### config.mk
export PLATFORM = ihp-sg13g2
export DESIGN_NAME = coin_hopper_driver
export DESIGN_NICKNAME = d
export VERILOG_FILES = /design/src/rtl/coin_pkg.sv /design/src/rtl/hopper_timer.sv /design/src/rtl/coin_hopper_driver.sv
export SDC_FILE = /design/constraint.sdc
export NUM_CORES = 1
export LEC_CHECK = 0
export BUFFER_PORTS_ARGS = -buffer_cell sg13g2_buf_2
export CORE_MARGIN = 20
export CORE_UTILIZATION = 35
export CTS_CLUSTER_DIAMETER = 50
export DETAILED_ROUTE_END_ITERATION = 10
export GPL_TIMING_DRIVEN = 1
export PLACE_DENSITY_LB_ADDON = 0.08
export SYNTH_ARGS = -nofsm -noshare
export SYNTH_HDL_FRONTEND = slang
export SYNTH_SLANG_ARGS = --single-unit
### constraint.sdc
create_clock -name clock -period 1.5 [get_ports clock]
set_clock_uncertainty 0.1 [all_clocks]
set_input_delay 0.3 -clock clock [delete_from_list [all_inputs] [get_ports clock]]
set_output_delay 0.3 -clock clock [all_outputs]
set_load 0.005 [all_outputs]
### src/rtl/coin_pkg.sv
// coin_pkg: coin codes, hopper count and helpers shared by the hopper driver.
`default_nettype none

package coin_pkg;

  localparam int COIN_WIDTH  = 3;
  localparam int NUM_HOPPERS = 5;

  typedef enum logic [COIN_WIDTH-1:0] {
    COIN_NONE = 3'd0,
    NICKEL    = 3'd1,
    DIME      = 3'd2,
    QUARTER   = 3'd3,
    HALF      = 3'd4,
    DOLLAR    = 3'd5
  } coin_t;

  localparam int unsigned coin_value_nickels [6] = '{0, 1, 2, 5, 10, 20};

  function automatic logic coin_legal(input coin_t c);
    return (c >= NICKEL) && (c <= DOLLAR);
  endfunction

  function automatic logic [NUM_HOPPERS-1:0] coin_onehot(input coin_t c);
    logic [NUM_HOPPERS-1:0] oh;
    case (c)
      NICKEL:  oh = 5'b00001;
      DIME:    oh = 5'b00010;
      QUARTER: oh = 5'b00100;
      HALF:    oh = 5'b01000;
      DOLLAR:  oh = 5'b10000;
      default: oh = '0;
    endcase
    return oh;
  endfunction

endpackage

`default_nettype wire

### src/rtl/hopper_timer.sv
// hopper_timer: loadable down-counter; expired is high while the count sits at zero.
`default_nettype none

module hopper_timer #(
  parameter int WIDTH = 16
) (
  input  logic             clock,
  input  logic             reset,
  input  logic             load,
  input  logic [WIDTH-1:0] value,
  output logic             expired
);

  logic [WIDTH-1:0] count;

  always_ff @(posedge clock) begin
    if (reset) begin
      count <= '0;
    end else if (load) begin
      count <= value;
    end else if (count != '0) begin
      count <= count - 1'b1;
    end
  end

  assign expired = (count == '0);

endmodule

`default_nettype wire

### src/rtl/coin_hopper_driver.sv
// coin_hopper_driver: pays out one coin per accepted code by pulsing its hopper and
// confirming the drop sensor, with retries, a sticky fault and a saturating payout count.
`default_nettype none

module coin_hopper_driver
  import coin_pkg::*;
#(
  parameter int FIRE_CYCLES  = 8,
  parameter int DROP_TIMEOUT = 256,
  parameter int GAP_CYCLES   = 4,
  parameter int MAX_RETRIES  = 2
) (
  input  logic                   clock,
  input  logic                   reset,
  input  logic [COIN_WIDTH-1:0]  change_msg,
  input  logic                   change_val,
  output logic                   change_rdy,
  output logic [NUM_HOPPERS-1:0] hopper_fire,
  input  logic [NUM_HOPPERS-1:0] hopper_drop,
  input  logic                   fault_clear,
  output logic                   busy,
  output logic                   fault,
  output logic [COIN_WIDTH-1:0]  fault_coin,
  output logic                   bad_code,
  output logic                   stray_drop,
  output logic [15:0]            coins_out
);

  localparam int TW = 16;
  localparam int RW = (MAX_RETRIES > 0) ? $clog2(MAX_RETRIES + 1) : 1;

  typedef enum logic [2:0] {
    S_IDLE  = 3'd0,
    S_FIRE  = 3'd1,
    S_WAIT  = 3'd2,
    S_GAP   = 3'd3,
    S_FAULT = 3'd4
  } state_t;

  state_t                 state;
  coin_t                  code;
  logic [RW-1:0]          retry_cnt;
  logic [NUM_HOPPERS-1:0] drop_prev;

  logic                   timer_load;
  logic [TW-1:0]          timer_value;
  logic                   timer_expired;

  coin_t                  msg_coin;
  logic                   msg_legal;
  logic                   transfer;
  logic                   active;
  logic [NUM_HOPPERS-1:0] target;
  logic [NUM_HOPPERS-1:0] drop_edge;
  logic                   hit;
  logic                   stray_now;
  logic                   can_retry;

  assign msg_coin  = coin_t'(change_msg);
  assign msg_legal = coin_legal(msg_coin);
  assign transfer  = change_val && change_rdy;
  assign active    = (state == S_FIRE) || (state == S_WAIT);
  assign target    = active ? coin_onehot(code) : '0;
  assign drop_edge = hopper_drop & ~drop_prev;
  assign hit       = |(drop_edge & target);
  assign stray_now = |(drop_edge & ~target);
  assign can_retry = (retry_cnt < RW'(MAX_RETRIES));

  // Timer is reloaded on every state entry that needs a bounded dwell.
  always_comb begin
    timer_load  = 1'b0;
    timer_value = '0;
    case (state)
      S_IDLE: begin
        timer_load  = transfer && msg_legal;
        timer_value = TW'(FIRE_CYCLES - 1);
      end
      S_FIRE: begin
        timer_load  = hit || timer_expired;
        timer_value = hit ? TW'(GAP_CYCLES - 1) : TW'(DROP_TIMEOUT - 1);
      end
      S_WAIT: begin
        timer_load  = hit || (timer_expired && can_retry);
        timer_value = hit ? TW'(GAP_CYCLES - 1) : TW'(FIRE_CYCLES - 1);
      end
      default: begin
        timer_load  = 1'b0;
        timer_value = '0;
      end
    endcase
  end

  hopper_timer #(.WIDTH(TW)) u_timer (
    .clock   (clock),
    .reset   (reset),
    .load    (timer_load),
    .value   (timer_value),
    .expired (timer_expired)
  );

  always_ff @(posedge clock) begin
    if (reset) begin
      state       <= S_IDLE;
      code        <= COIN_NONE;
      retry_cnt   <= '0;
      drop_prev   <= '0;
      change_rdy  <= 1'b1;
      hopper_fire <= '0;
      busy        <= 1'b0;
      fault       <= 1'b0;
      fault_coin  <= '0;
      bad_code    <= 1'b0;
      stray_drop  <= 1'b0;
      coins_out   <= '0;
    end else begin
      drop_prev  <= hopper_drop;
      stray_drop <= stray_now;
      bad_code   <= 1'b0;
      if (hit && (coins_out != 16'hFFFF)) begin
        coins_out <= coins_out + 16'd1;
      end

      case (state)
        S_IDLE: begin
          if (transfer) begin
            if (msg_legal) begin
              code        <= msg_coin;
              retry_cnt   <= '0;
              state       <= S_FIRE;
              hopper_fire <= coin_onehot(msg_coin);
              change_rdy  <= 1'b0;
              busy        <= 1'b1;
            end else begin
              bad_code <= 1'b1;
            end
          end
        end
        S_FIRE: begin
          if (hit) begin
            state       <= S_GAP;
            hopper_fire <= '0;
          end else if (timer_expired) begin
            state       <= S_WAIT;
            hopper_fire <= '0;
          end
        end
        S_WAIT: begin
          // A drop on the expiry cycle still counts as a payout.
          if (hit) begin
            state <= S_GAP;
          end else if (timer_expired) begin
            if (can_retry) begin
              retry_cnt   <= retry_cnt + 1'b1;
              state       <= S_FIRE;
              hopper_fire <= coin_onehot(code);
            end else begin
              state      <= S_FAULT;
              fault      <= 1'b1;
              fault_coin <= code;
            end
          end
        end
        S_GAP: begin
          if (timer_expired) begin
            state      <= S_IDLE;
            change_rdy <= 1'b1;
            busy       <= 1'b0;
          end
        end
        S_FAULT: begin
          if (fault_clear) begin
            state      <= S_IDLE;
            fault      <= 1'b0;
            fault_coin <= '0;
            change_rdy <= 1'b1;
            busy       <= 1'b0;
          end
        end
        default: begin
          state       <= S_IDLE;
          hopper_fire <= '0;
          change_rdy  <= 1'b1;
          busy        <= 1'b0;
        end
      endcase
    end
  end

endmodule

`default_nettype wire

==> summary.md, run 1 <==
| Metric | Value |
|---|---|
| Hold Path Depth | `2` |
| Syn Area/Cell | `15.9 µm²` |
| Synth top area cells | `dfrbpq_1 (47%), a21oi_1 (5.4%), nand3_1 (4.7%)` |
| Die footprint | `between 20000 and 30000 µm²` |
| Initial DRC Count | `137` |
| Tapcell count | `0` |
| Io pins | `between 40 and 50` |
| Vias in the first global route | `around 3200` |
| Register area | `about 2800 µm²` |
| DRC Markers | `0` |
| Worst Hold Endpoint | `drop_prev[1]$_SDFF_PP0_` |
| Slew Limit Headroom | `about nine tenths` |
| Share of cells above drive strength 1 | `approximately 16%` |
| Row Count | `33` |
| Ys flop type | `dfrbpq_1` |
| Fmax | `668 MHz` |
| Cell taking the most area after synthesis | `dfrbpq_1` |
| Cell with the most instances after synthesis | `dfrbpq_1` |
| Critical path startpoint category | `register` |
| Fin Setup TNS | `0 ns` |
| RR Startpoint | `code[2]$_SDFFE_PP0P_` |
| Area of the multi-input gates | `~2900 µm²` |
| Leak | `between 0.5 and 0.6 µW` |
| Post-route ant nets | `0` |
| DP HPWL | `9.38 mm` |
| DP Area | `a little over 7000 µm²` |
| CP Data Arrival Time | `approximately 1.6 ns` |
| Root buf cell | `buf_4` |
| Worst Hold Slack | `just under 0.03 ns` |
| Netlist cell types | `36` |
| Max-slew violations | `0` |
| Failing checks | `fanout limit` |
| Status | `complete, but fails checks` |
| Final hold violations | `0` |
| Core Region | `16300 µm²` |
| Critical Path End Type | `register` |
| PD cells | `between 600 and 700 nW/µm²` |
| Commonest cells in the netlist | `dfrbpq_1 (58), a21oi_1 (36), nand3_1 (31)` |
| Syn. warnings | `1` |
| Min Tclk post-route | `1.50 ns` |
| Dpl ws | `-0.181 ns` |
| GP Congestion | `0.469` |
| Die height | `171 µm` |
| Setup Viol. Count Final | `0` |
| Crit share post-route | `roughly 100%` |
| Reg2Reg Setup Slack | `between 0.003 and 0.004 ns` |
| Number of buffers inserted by port buffering | `40` |
| Syn Std Cell Area | `about 6000 µm²` |
| Setup WS post-layout | `about 0.0032 ns` |
| Pins over their fanout limit | `1` |
| Max Cap Viol | `0` |
| Clock transition at path regs | `0.03 ns` |
| Via count | `3013` |
| Hold Path Class | `input port to register` |
| Peak VDD IR | `between 10000 and 15000 µV` |
| Clock Sinks | `between 50 and 60` |
| Synth Register Bits | `58` |
| Global-route usage over all layers | `just under 6%` |
| Fillers | `around 1000` |
| Yosys top cell area share | `47.3%` |
| Detailed Route WL | `between 10 and 15 mm` |
| CTS tree | `done` |
| Initial Utilization | `36.9%` |
| Initial DRT Pass Iterations | `4` |
| Worst Max-Slew Pin Slew | `roughly 0.27 ns` |
| Synth Instances | `approximately 380` |
| Area Overhead vs Synth | `30.7%` |
| CP Data Required Time | `1.61 ns` |
| Crit Path Max Fanout | `8` |
| Design area | `between 7000 and 8000 µm²` |
| RR Endpoint | `coins_out[13]$_SDFFE_PP0P_` |
| Layout Nets | `between 500 and 600` |
| RSZ-0062 raised after global routing | `true` |
| Largest net degree at the start of global routing | `17` |
| Initial antenna violation count | `0` |
| Worst r2r path cells | `9` |
| Crit path kind | `register to register` |
| Vias per cell | `roughly 5.3` |
| Clock Latency Late Sink | `between 0.3 and 0.4 ns` |
| GRT overflow | `0` |
| Sequential element share of the synthesized area | `between 40 and 50%` |
| First-pass GRT wire length | `between 15 and 20 mm` |
| Die W | `about 170 µm` |
| Min-delay src | `hopper_drop[1]` |
| Wire per inst | `about 21 µm` |
| Clock Path Buffers | `2` |
| ANT cells | `0` |
| H-Tree Depth | `4` |
| CTS Buf Count | `17` |
cell type report:
| cell class | count | share of cell area, % |
|---|---|---|
| clock buffer | 17 | 5.00 |
| clock inverter | 6 | 0.416 |
| inverter | 20 | 1.39 |
| multi-input combinational | 279 | 37.1 |
| sequential | 58 | 36.3 |
| tie | 58 | 5.37 |
| timing repair buffer | 135 | 14.4 |
worst max-delay path, cell delays in order, from the launching register on:
cell and delay, ns:
dfrbpq_2 0.22, inv_1 0.07, nor3_2 0.10, a221oi_1 0.09, buf_2 0.12, a221oi_1 0.19
buf_2 0.16, buf_1 0.08, nand3_1 0.09, mux2_1 0.15
report_power, final:
| part | switching, µW | internal (µW) |
|---|---|---|
| Sequential | 93.8 | 2350 |
| Combinational | 816 | 714 |
| Clock | 465 | 813 |
cell usage in the layout, fill, tap and decap left out, drive strengths merged:
| master | instances |
|---|---|
| a21o | 15 |
| or4 | 1 |
| nor4 | 6 |
| inv | 26 |
| buf | 152 |
| mux2 | 15 |
| and3 | 4 |
| a21oi | 37 |
| dfrbpq | 58 |
| nand2 | 14 |
| nor2 | 26 |
| nand3b | 5 |
| or3 | 4 |
| nand3 | 31 |
| xor2 | 2 |
| o21ai | 12 |
| xnor2 | 8 |
| nor2b | 28 |
| and4 | 4 |
| nand2b | 9 |
| a22oi | 6 |
| a221oi | 2 |
| nand4 | 8 |
| nor3 | 28 |
| or2 | 5 |
| tiehi | 58 |
| and2 | 9 |
sequential cells by signal, indices dropped and copies added (netlist names), 2 cells and up:
register,cells
coins_out,16
u_timer.count,16
drop_prev,5
hopper_fire,5
code,3
fault_coin,3
state,3
retry_cnt,2
kinds of logic after synthesis:
group | Yosys count | synth area share, %
AND/OR/NAND/NOR | 182 | 28.4
AO/OA/AOI/OAI | 72 | 12.2
flip-flops | 58 | 47.3
buffers and inverters | 40 | 4.90
multiplexers | 15 | 4.53
XOR/XNOR | 10 | 2.42
other | 1 | 0.121
worst max path at each step:
stage                                 end                  from  cells past startpoint  slack, ns
5_1_grt         coins_out[8]$_SDFFE_PP0P_  code[2]$_SDFFE_PP0P_                      9      -0.09
4_1_cts         coins_out[8]$_SDFFE_PP0P_  code[2]$_SDFFE_PP0P_                      8      0.004
3_5_place_dp    coins_out[3]$_SDFFE_PP0P_        hopper_drop[0]                     10      -0.18
3_3_place_gp    coins_out[2]$_SDFFE_PP0P_        hopper_drop[0]                     10      -0.13
2_1_floorplan  fault_coin[0]$_SDFFE_PP0P_        hopper_drop[0]                      7       0.02
6_report       coins_out[13]$_SDFFE_PP0P_  code[2]$_SDFFE_PP0P_                      9      0.003
layer usage:
layer   wire, µm  GRT usage (%)
Metal4        88         0.0158
Metal2      6660           14.6
Metal3      5110           9.09
Metal5         0              0
per-stage QoR:
stage | util (%) | total power [µW] | instances
after floorplan | - | 3440 | 435
after global placement | 44.5 | 3910 | 540
after detailed placement | 44.5 | 3920 | 540
after CTS | 47.4 | 5240 | 566
after global routing | 48.2 | 5560 | 573
final | 48.2 | 5260 | 573
what timing repair did:
action,CTS,global route
cloned,0,0
hold buffers,0,0
setup endpoints to repair,18,44
gates resized for setup,4,13
pin swaps,2,9
setup buffers,3,7
Note: power is estimated with default switching activity, not from simulation.
==> run 2, diff against run 1 <==
--- a/config.mk
+++ b/config.mk
@@ -9,3 +9,4 @@
 export CORE_MARGIN = 20
-export CORE_UTILIZATION = 35
+export CORE_UTILIZATION = 54
+export CTS_BUF_LIST = sg13g2_buf_2 sg13g2_buf_4 sg13g2_buf_8
 export CTS_CLUSTER_DIAMETER = 50
==> constraint.sdc (replaced) <==
create_clock -name clock -period 1.5 [get_ports clock]
set_clock_uncertainty 0.1 [all_clocks]
set_input_delay 0.075 -clock clock [delete_from_list [all_inputs] [get_ports clock]]
set_output_delay 0.075 -clock clock [all_outputs]
set_load 0.005 [all_outputs]
==> summary.md, run 2 (synthesized netlist as in run 1, its figures left out) <==
| Metric | Value |
|---|---|
| Peak VDD IR | `between 7000 and 8000 µV` |
| Pins over their fanout limit | `1` |
| DP HPWL | `~8.8 mm` |
| Sw Share | `between 20% and 30%` |
| Comb pwr share | `29.7%` |
| Final hold violations | `0` |
| Worst Max-Slew Pin Slew | `0.278 ns` |
| RSZ-0062 raised after global routing | `true` |
| Biggest regs | `coins_out: 16 flops, u_timer.count: 16 flops` |
| Critical path startpoint category | `register` |
| Final Util | `between 70% and 80%` |
| Io pins | `41` |
| Worst r2r path cells | `8` |
| Critical path's largest stage delay | `between 0.2 and 0.3 ns` |
| Sw power | `between 1000 and 1500 µW` |
| Clock Sinks | `58` |
| Number of buffers inserted by port buffering | `40` |
| Post-route ant nets | `0` |
| Core Region | `between 10000 and 15000 µm²` |
| Tapcell count | `0` |
| Status | `complete, but fails checks` |
| Root buf cell | `buf_4` |
| First-pass GRT wire length | `roughly 19 mm` |
| Global-route usage over all layers | `slightly below 8%` |
| Via count | `about 3200` |
| Die footprint | `around 21000 µm²` |
| Slowest cell on crit path | `a221oi_1` |
| Share of cells above drive strength 1 | `between 10% and 20%` |
| Part of the power in registers | `between 40% and 50%` |
| PD cells | `approximately 670 nW/µm²` |
| Crit share post-route | `99.9%` |
| CP Data Required Time | `around 1.6 ns` |
| Int Power | `3910 µW` |
| Die height | `between 100 and 150 µm` |
| Wire per inst | `about 21 µm` |
| Most frequent cells in the layout | `buf_1 (59), tiehi (58), dfrbpq_1 (55), buf_2 (46), a21oi_1 (34)` |
| Levels on crit path | `8` |
| GP Congestion | `~0.50` |
| Vias in the first global route | `about 3200` |
| Die W | `~150 µm` |
| Clock Latency Late Sink | `~0.33 ns` |
| Area Overhead vs Synth | `32.5%` |
| Worst-path cell chain | `nand3b_1 > o21ai_1 > a221oi_1 > buf_2 > nand4_1 > nand3_1 > buf_4 > mux2_1` |
| Fin Setup TNS | `0 ns` |
| CP endpoint | `hopper_fire[1]$_SDFFE_PP0P_` |
| Initial DRT Pass Iterations | `4` |
| RR Startpoint | `code[2]$_SDFFE_PP0P_` |
| RR Endpoint | `hopper_fire[1]$_SDFFE_PP0P_` |
| Min Tclk post-route | `1.50 ns` |
| Crit Path Max Fanout | `5` |
| CTS Buf Count | `17` |
| Most common cell after layout, fill and taps aside | `buf_1` |
| Leak | `0.222 µW` |
| Worst Hold Slack | `between 0.15 and 0.2 ns` |
| Hold Path Depth | `3` |
| Initial antenna violation count | `0` |
| Critical Path End Type | `register` |
| Initial DRC Count | `193` |
| Hold Path Class | `input port to register` |
| Max Cap Viol | `0` |
| Detailed Route WL | `about 12 mm` |
| Fmax | `between 600 and 700 MHz` |
| Crit. Startpoint | `code[2]$_SDFFE_PP0P_` |
| Largest net degree at the start of global routing | `17` |
| Clock network power share | `24.0%` |
| Worst path bufs/invs | `2` |
| Family with the most delay on the worst path | `compound AO/OA/AOI/OAI gates` |
| Initial Utilization | `55.9%` |
| DRC Markers | `0` |
| Crit path kind | `register to register` |
| Vias per cell | `about 5.7` |
| Clock transition at path regs | `0.03 ns` |
| ANT cells | `0` |
| CTS tree | `done` |
| GRT overflow | `0` |
| Reg2Reg Setup Slack | `between 0.002 and 0.0025 ns` |
| Clock Path Buffers | `2` |
| Setup Viol. Count Final | `0` |
| CP Data Arrival Time | `1.61 ns` |
| Layout Nets | `~570` |
| Row Count | `27` |
| H-Tree Depth | `4` |
| Max-slew violations | `0` |
| Slew Limit Headroom | `88.9%` |
| Failing checks | `fanout limit` |
run 2: final cells by class:
class / instances / area (µm²)
Multi-Input combinational cell: 279 / 2950
Sequential cell: 58 / 2850
Fill cell: 501 / 2770
Timing Repair Buffer: 125 / 1200
Tie cell: 58 / 421
Clock buffer: 17 / 392
Inverter: 20 / 109
Clock inverter: 6 / 32.7
run 2: metrics by stage:
step | instances | power, µW | worst slack, ns | instance area [µm²]
after global routing | 563 | 5570 | -0.123 | 7950
after floorplan | 435 | 3440 | 0.0272 | 6420
after global placement | 515 | 3820 | -0.0383 | 7080
after CTS | 556 | 5180 | -0.00854 | 7770
final | 563 | 5310 | 0.00202 | 7950
after detailed placement | 515 | 3840 | -0.0714 | 7080
run 2: how the worst min path moves through the flow:
stage	startpoint	end	slack, ns
after CTS	hopper_drop[3]	drop_prev[3]$_SDFF_PP0_	0.16
after global placement	hopper_drop[2]	drop_prev[2]$_SDFF_PP0_	0.13
final	hopper_drop[3]	drop_prev[3]$_SDFF_PP0_	0.18
after detailed placement	hopper_drop[3]	drop_prev[3]$_SDFF_PP0_	0.14
after floorplan	hopper_drop[0]	drop_prev[0]$_SDFF_PP0_	0.07
after global routing	hopper_drop[3]	drop_prev[3]$_SDFF_PP0_	0.15
run 2: power by group through the flow:
stage | registers (µW) | clock network (µW) | logic [µW]
after floorplan | 2440 | 0 | 1000
after global placement | 2460 | 0 | 1360
after detailed placement | 2470 | 0 | 1380
after CTS | 2450 | 1290 | 1440
after global routing | 2480 | 1370 | 1730
final | 2460 | 1270 | 1580
run 2: timing repair:
action                                  in CTS  in global routing
endpoints found under the setup margin      12                 46
resized for setup                            8                 19
setup buffers                                6                  8
hold buffers                                12                  0
hold endpoints to repair                    15                  0
pin swaps                                    4                 34
run 2: routing by layer:
metal	wire length (µm)	part of all wire (%)	track usage (%)	vias up
Metal5	0	0	0	-
Metal3	4880	41	11.6	96
Metal1	-	-	-	1684
Metal2	6490	55	20.6	1433
Metal4	517	4.4	0	0
run 2: worst reg2reg max path, stage delays in order, from the launching register on:
cell      delay [ns]
dfrbpq_2        0.20
nand3b_1        0.06
o21ai_1         0.09
a221oi_1        0.25
buf_2           0.15
nand4_1         0.14
nand3_1         0.10
buf_4           0.13
mux2_1          0.17
==> run 3, diff against run 2 <==
==> constraint.sdc (replaced) <==
create_clock -name clock -period 1.5 [get_ports clock]
set_clock_uncertainty 0.1 [all_clocks]
set_input_delay 0.15 -clock clock [delete_from_list [all_inputs] [get_ports clock]]
set_output_delay 0.15 -clock clock [all_outputs]
set_load 0.005 [all_outputs]
==> summary.md, run 3 (synthesized netlist as in run 1, its figures left out) <==
| Metric | Value |
|---|---|
| Peak VDD IR | `slightly below 10000 µV` |
| Detailed Route WL | `11.4 mm` |
| Slowest cell on crit path | `a221oi_1` |
| Max Cap Viol | `0` |
| Final hold violations | `0` |
| Post-route ant nets | `0` |
| DRC Markers | `0` |
| Critical path startpoint category | `register` |
| Final Util | `between 70% and 80%` |
| Vias in the first global route | `around 3200` |
| Vias per cell | `~5.6` |
| Slew Limit Headroom | `90.0%` |
| Initial Utilization | `a little under three fifths` |
| Largest net degree at the start of global routing | `17` |
| Part of the power in registers | `~47%` |
| Via count | `3156` |
| Crit share post-route | `between 90% and 100%` |
| CP Data Required Time | `1.61 ns` |
| Crit. Startpoint | `drop_prev[0]$_SDFF_PP0_` |
| Most frequent cells in the layout | `buf_1 (59), tiehi (58), dfrbpq_1 (55), buf_2 (46), nand3_1 (31)` |
| Sw Share | `approximately a quarter` |
| Max-slew violations | `0` |
| Area Overhead vs Synth | `32.0%` |
| Clock transition at path regs | `0.03 ns` |
| Failing checks | `fanout limit` |
| GRT overflow | `0` |
| Most common cell after layout, fill and taps aside | `buf_1` |
| Comb pwr share | `between 20 and 30%` |
| Initial DRT Pass Iterations | `4` |
| Worst-path cell chain | `nand2b_1 > o21ai_1 > a221oi_1 > a221oi_1 > buf_4 > buf_1 > nand4_1 > mux2_1` |
| Crit Path Max Fanout | `7` |
| CP Data Arrival Time | `about 1.6 ns` |
| Io pins | `41` |
| GP Congestion | `roughly 0.51` |
| CTS Buf Count | `17` |
| Core Region | `10700 µm²` |
| Fillers | `around 520` |
| First-pass GRT wire length | `18.2 mm` |
| Sw power | `1390 µW` |
| CTS tree | `done` |
| Biggest regs | `coins_out: 16 flops, u_timer.count: 16 flops` |
| Fmax | `671 MHz` |
| RR Startpoint | `drop_prev[0]$_SDFF_PP0_` |
| Status | `complete, but fails checks` |
| Pins over their fanout limit | `1` |
| H-Tree Depth | `4` |
| Worst Max-Slew Pin Slew | `around 0.25 ns` |
| Setup Viol. Count Final | `0` |
| Fin cells | `roughly 560` |
| Die height | `about 150 µm` |
| RSZ-0062 raised after global routing | `true` |
| Layout Nets | `570` |
| Number of buffers inserted by port buffering | `40` |
| Tapcell count | `0` |
| Most used cell, CP | `a221oi_1` |
| Min Tclk post-route | `1.49 ns` |
| Area of the multi-input gates | `~2900 µm²` |
| Register area | `between 2000 and 3000 µm²` |
| Initial DRC Count | `between 150 and 200` |
| Die footprint | `21100 µm²` |
| Row Count | `27` |
| Die W | `145 µm` |
| Share of cells above drive strength 1 | `between 10% and 20%` |
| DP HPWL | `about 8.7 mm` |
| Int Power | `between 3000 and 4000 µW` |
| Clock network power share | `between 20% and 30%` |
| Placed Cells | `517` |
| Clock Path Buffers | `2` |
| Leak | `approximately 0.22 µW` |
| Wire per inst | `20.4 µm` |
| Hold Path Class | `input port to register` |
| Global-route usage over all layers | `roughly 7.4%` |
| Clock Latency Late Sink | `about 0.33 ns` |
| Root buf cell | `buf_4` |
| Initial antenna violation count | `0` |
| Min-delay src | `hopper_drop[0]` |
| Clock Sinks | `58` |
| ANT cells | `0` |
| Crit path kind | `register to register` |
| Critical Path End Type | `register` |
| Critical path's largest stage delay | `~0.21 ns` |
| PD cells | `approximately 660 nW/µm²` |
[run 3: cell count changes in the layout (fill, tap and decap cells not counted), moves of 2 or more]
cell,previous run,this run
nor4_2,2,4
a21oi_1,34,29
nor3_2,10,2
nor4_1,4,2
nor3_1,18,26
a21oi_2,3,8
[run 3: path summary, 6_finish.rpt]
check             depth (start not counted)                             end  slack (ns)
setup / recovery                          8      coins_out[11]$_SDFFE_PP0P_       0.009
hold / removal                            6           stray_drop$_SDFF_PP0_        0.12
hold reg to reg                           2  u_timer.count[15]$_SDFFE_PP0P_        0.20
setup reg to reg                          8      coins_out[11]$_SDFFE_PP0P_       0.009
[run 3: timing repair]
item	4_1_cts	5_1_grt
endpoints found under the setup margin	14	43
gates resized for setup	7	21
hold buffers	11	0
gates cloned	0	0
pin swaps	6	10
setup buffers	5	7
endpoints found under the hold margin	11	0
[run 3: critical path: cells and delay by family, from the launching register on]
family,cells,cell delay [ns]
AO/OA/AOI/OAI,3,0.51
buffers and inverters,2,0.25
AND/OR/NAND/NOR,2,0.20
flip-flops,1,0.17
multiplexers,1,0.16
[run 3: stage by stage]
step / setup WS (ns) / instance area (µm²) / setup TNS, ns / hold slack, ns / power, µW
finish: 0.00887 / 7920 / 0 / 0.118 / 5260
global route: -0.0918 / 7920 / -1.16 / 0.146 / 5510
CTS: -0.00755 / 7740 / -0.00755 / 0.0214 / 5150
detailed placement: -0.0626 / 7060 / -0.491 / 0.187 / 3820
global placement: -0.0312 / 7060 / -0.148 / 0.185 / 3810
floorplan: 0.0272 / 6420 / 0 / 0.140 / 3440
[run 3: per-layer routing]
metal	routed length (µm)	share of wire, %	global-route usage [%]
Metal5	0	0	0
Metal2	6420	56	19.8
Metal4	275	2.4	0
Metal3	4750	42	11.0
[run 3: area by class of cell]
class,count,share of cell area [%]
Multi-Input combinational cell,279,37.2
Sequential cell,58,35.9
Timing Repair Buffer,124,14.9
Tie cell,58,5.31
Clock buffer,17,4.95
Inverter,20,1.37
Clock inverter,6,0.412
[run 3: power groups by stage]
| stage | Combinational, µW | Sequential [µW] | Clock [µW] |
|---|---|---|---|
| after floorplan | 1000 | 2440 | 0 |
| after global placement | 1350 | 2460 | 0 |
| after detailed placement | 1360 | 2460 | 0 |
| after CTS | 1400 | 2450 | 1300 |
| after global routing | 1680 | 2470 | 1360 |
| final | 1530 | 2460 | 1270 |
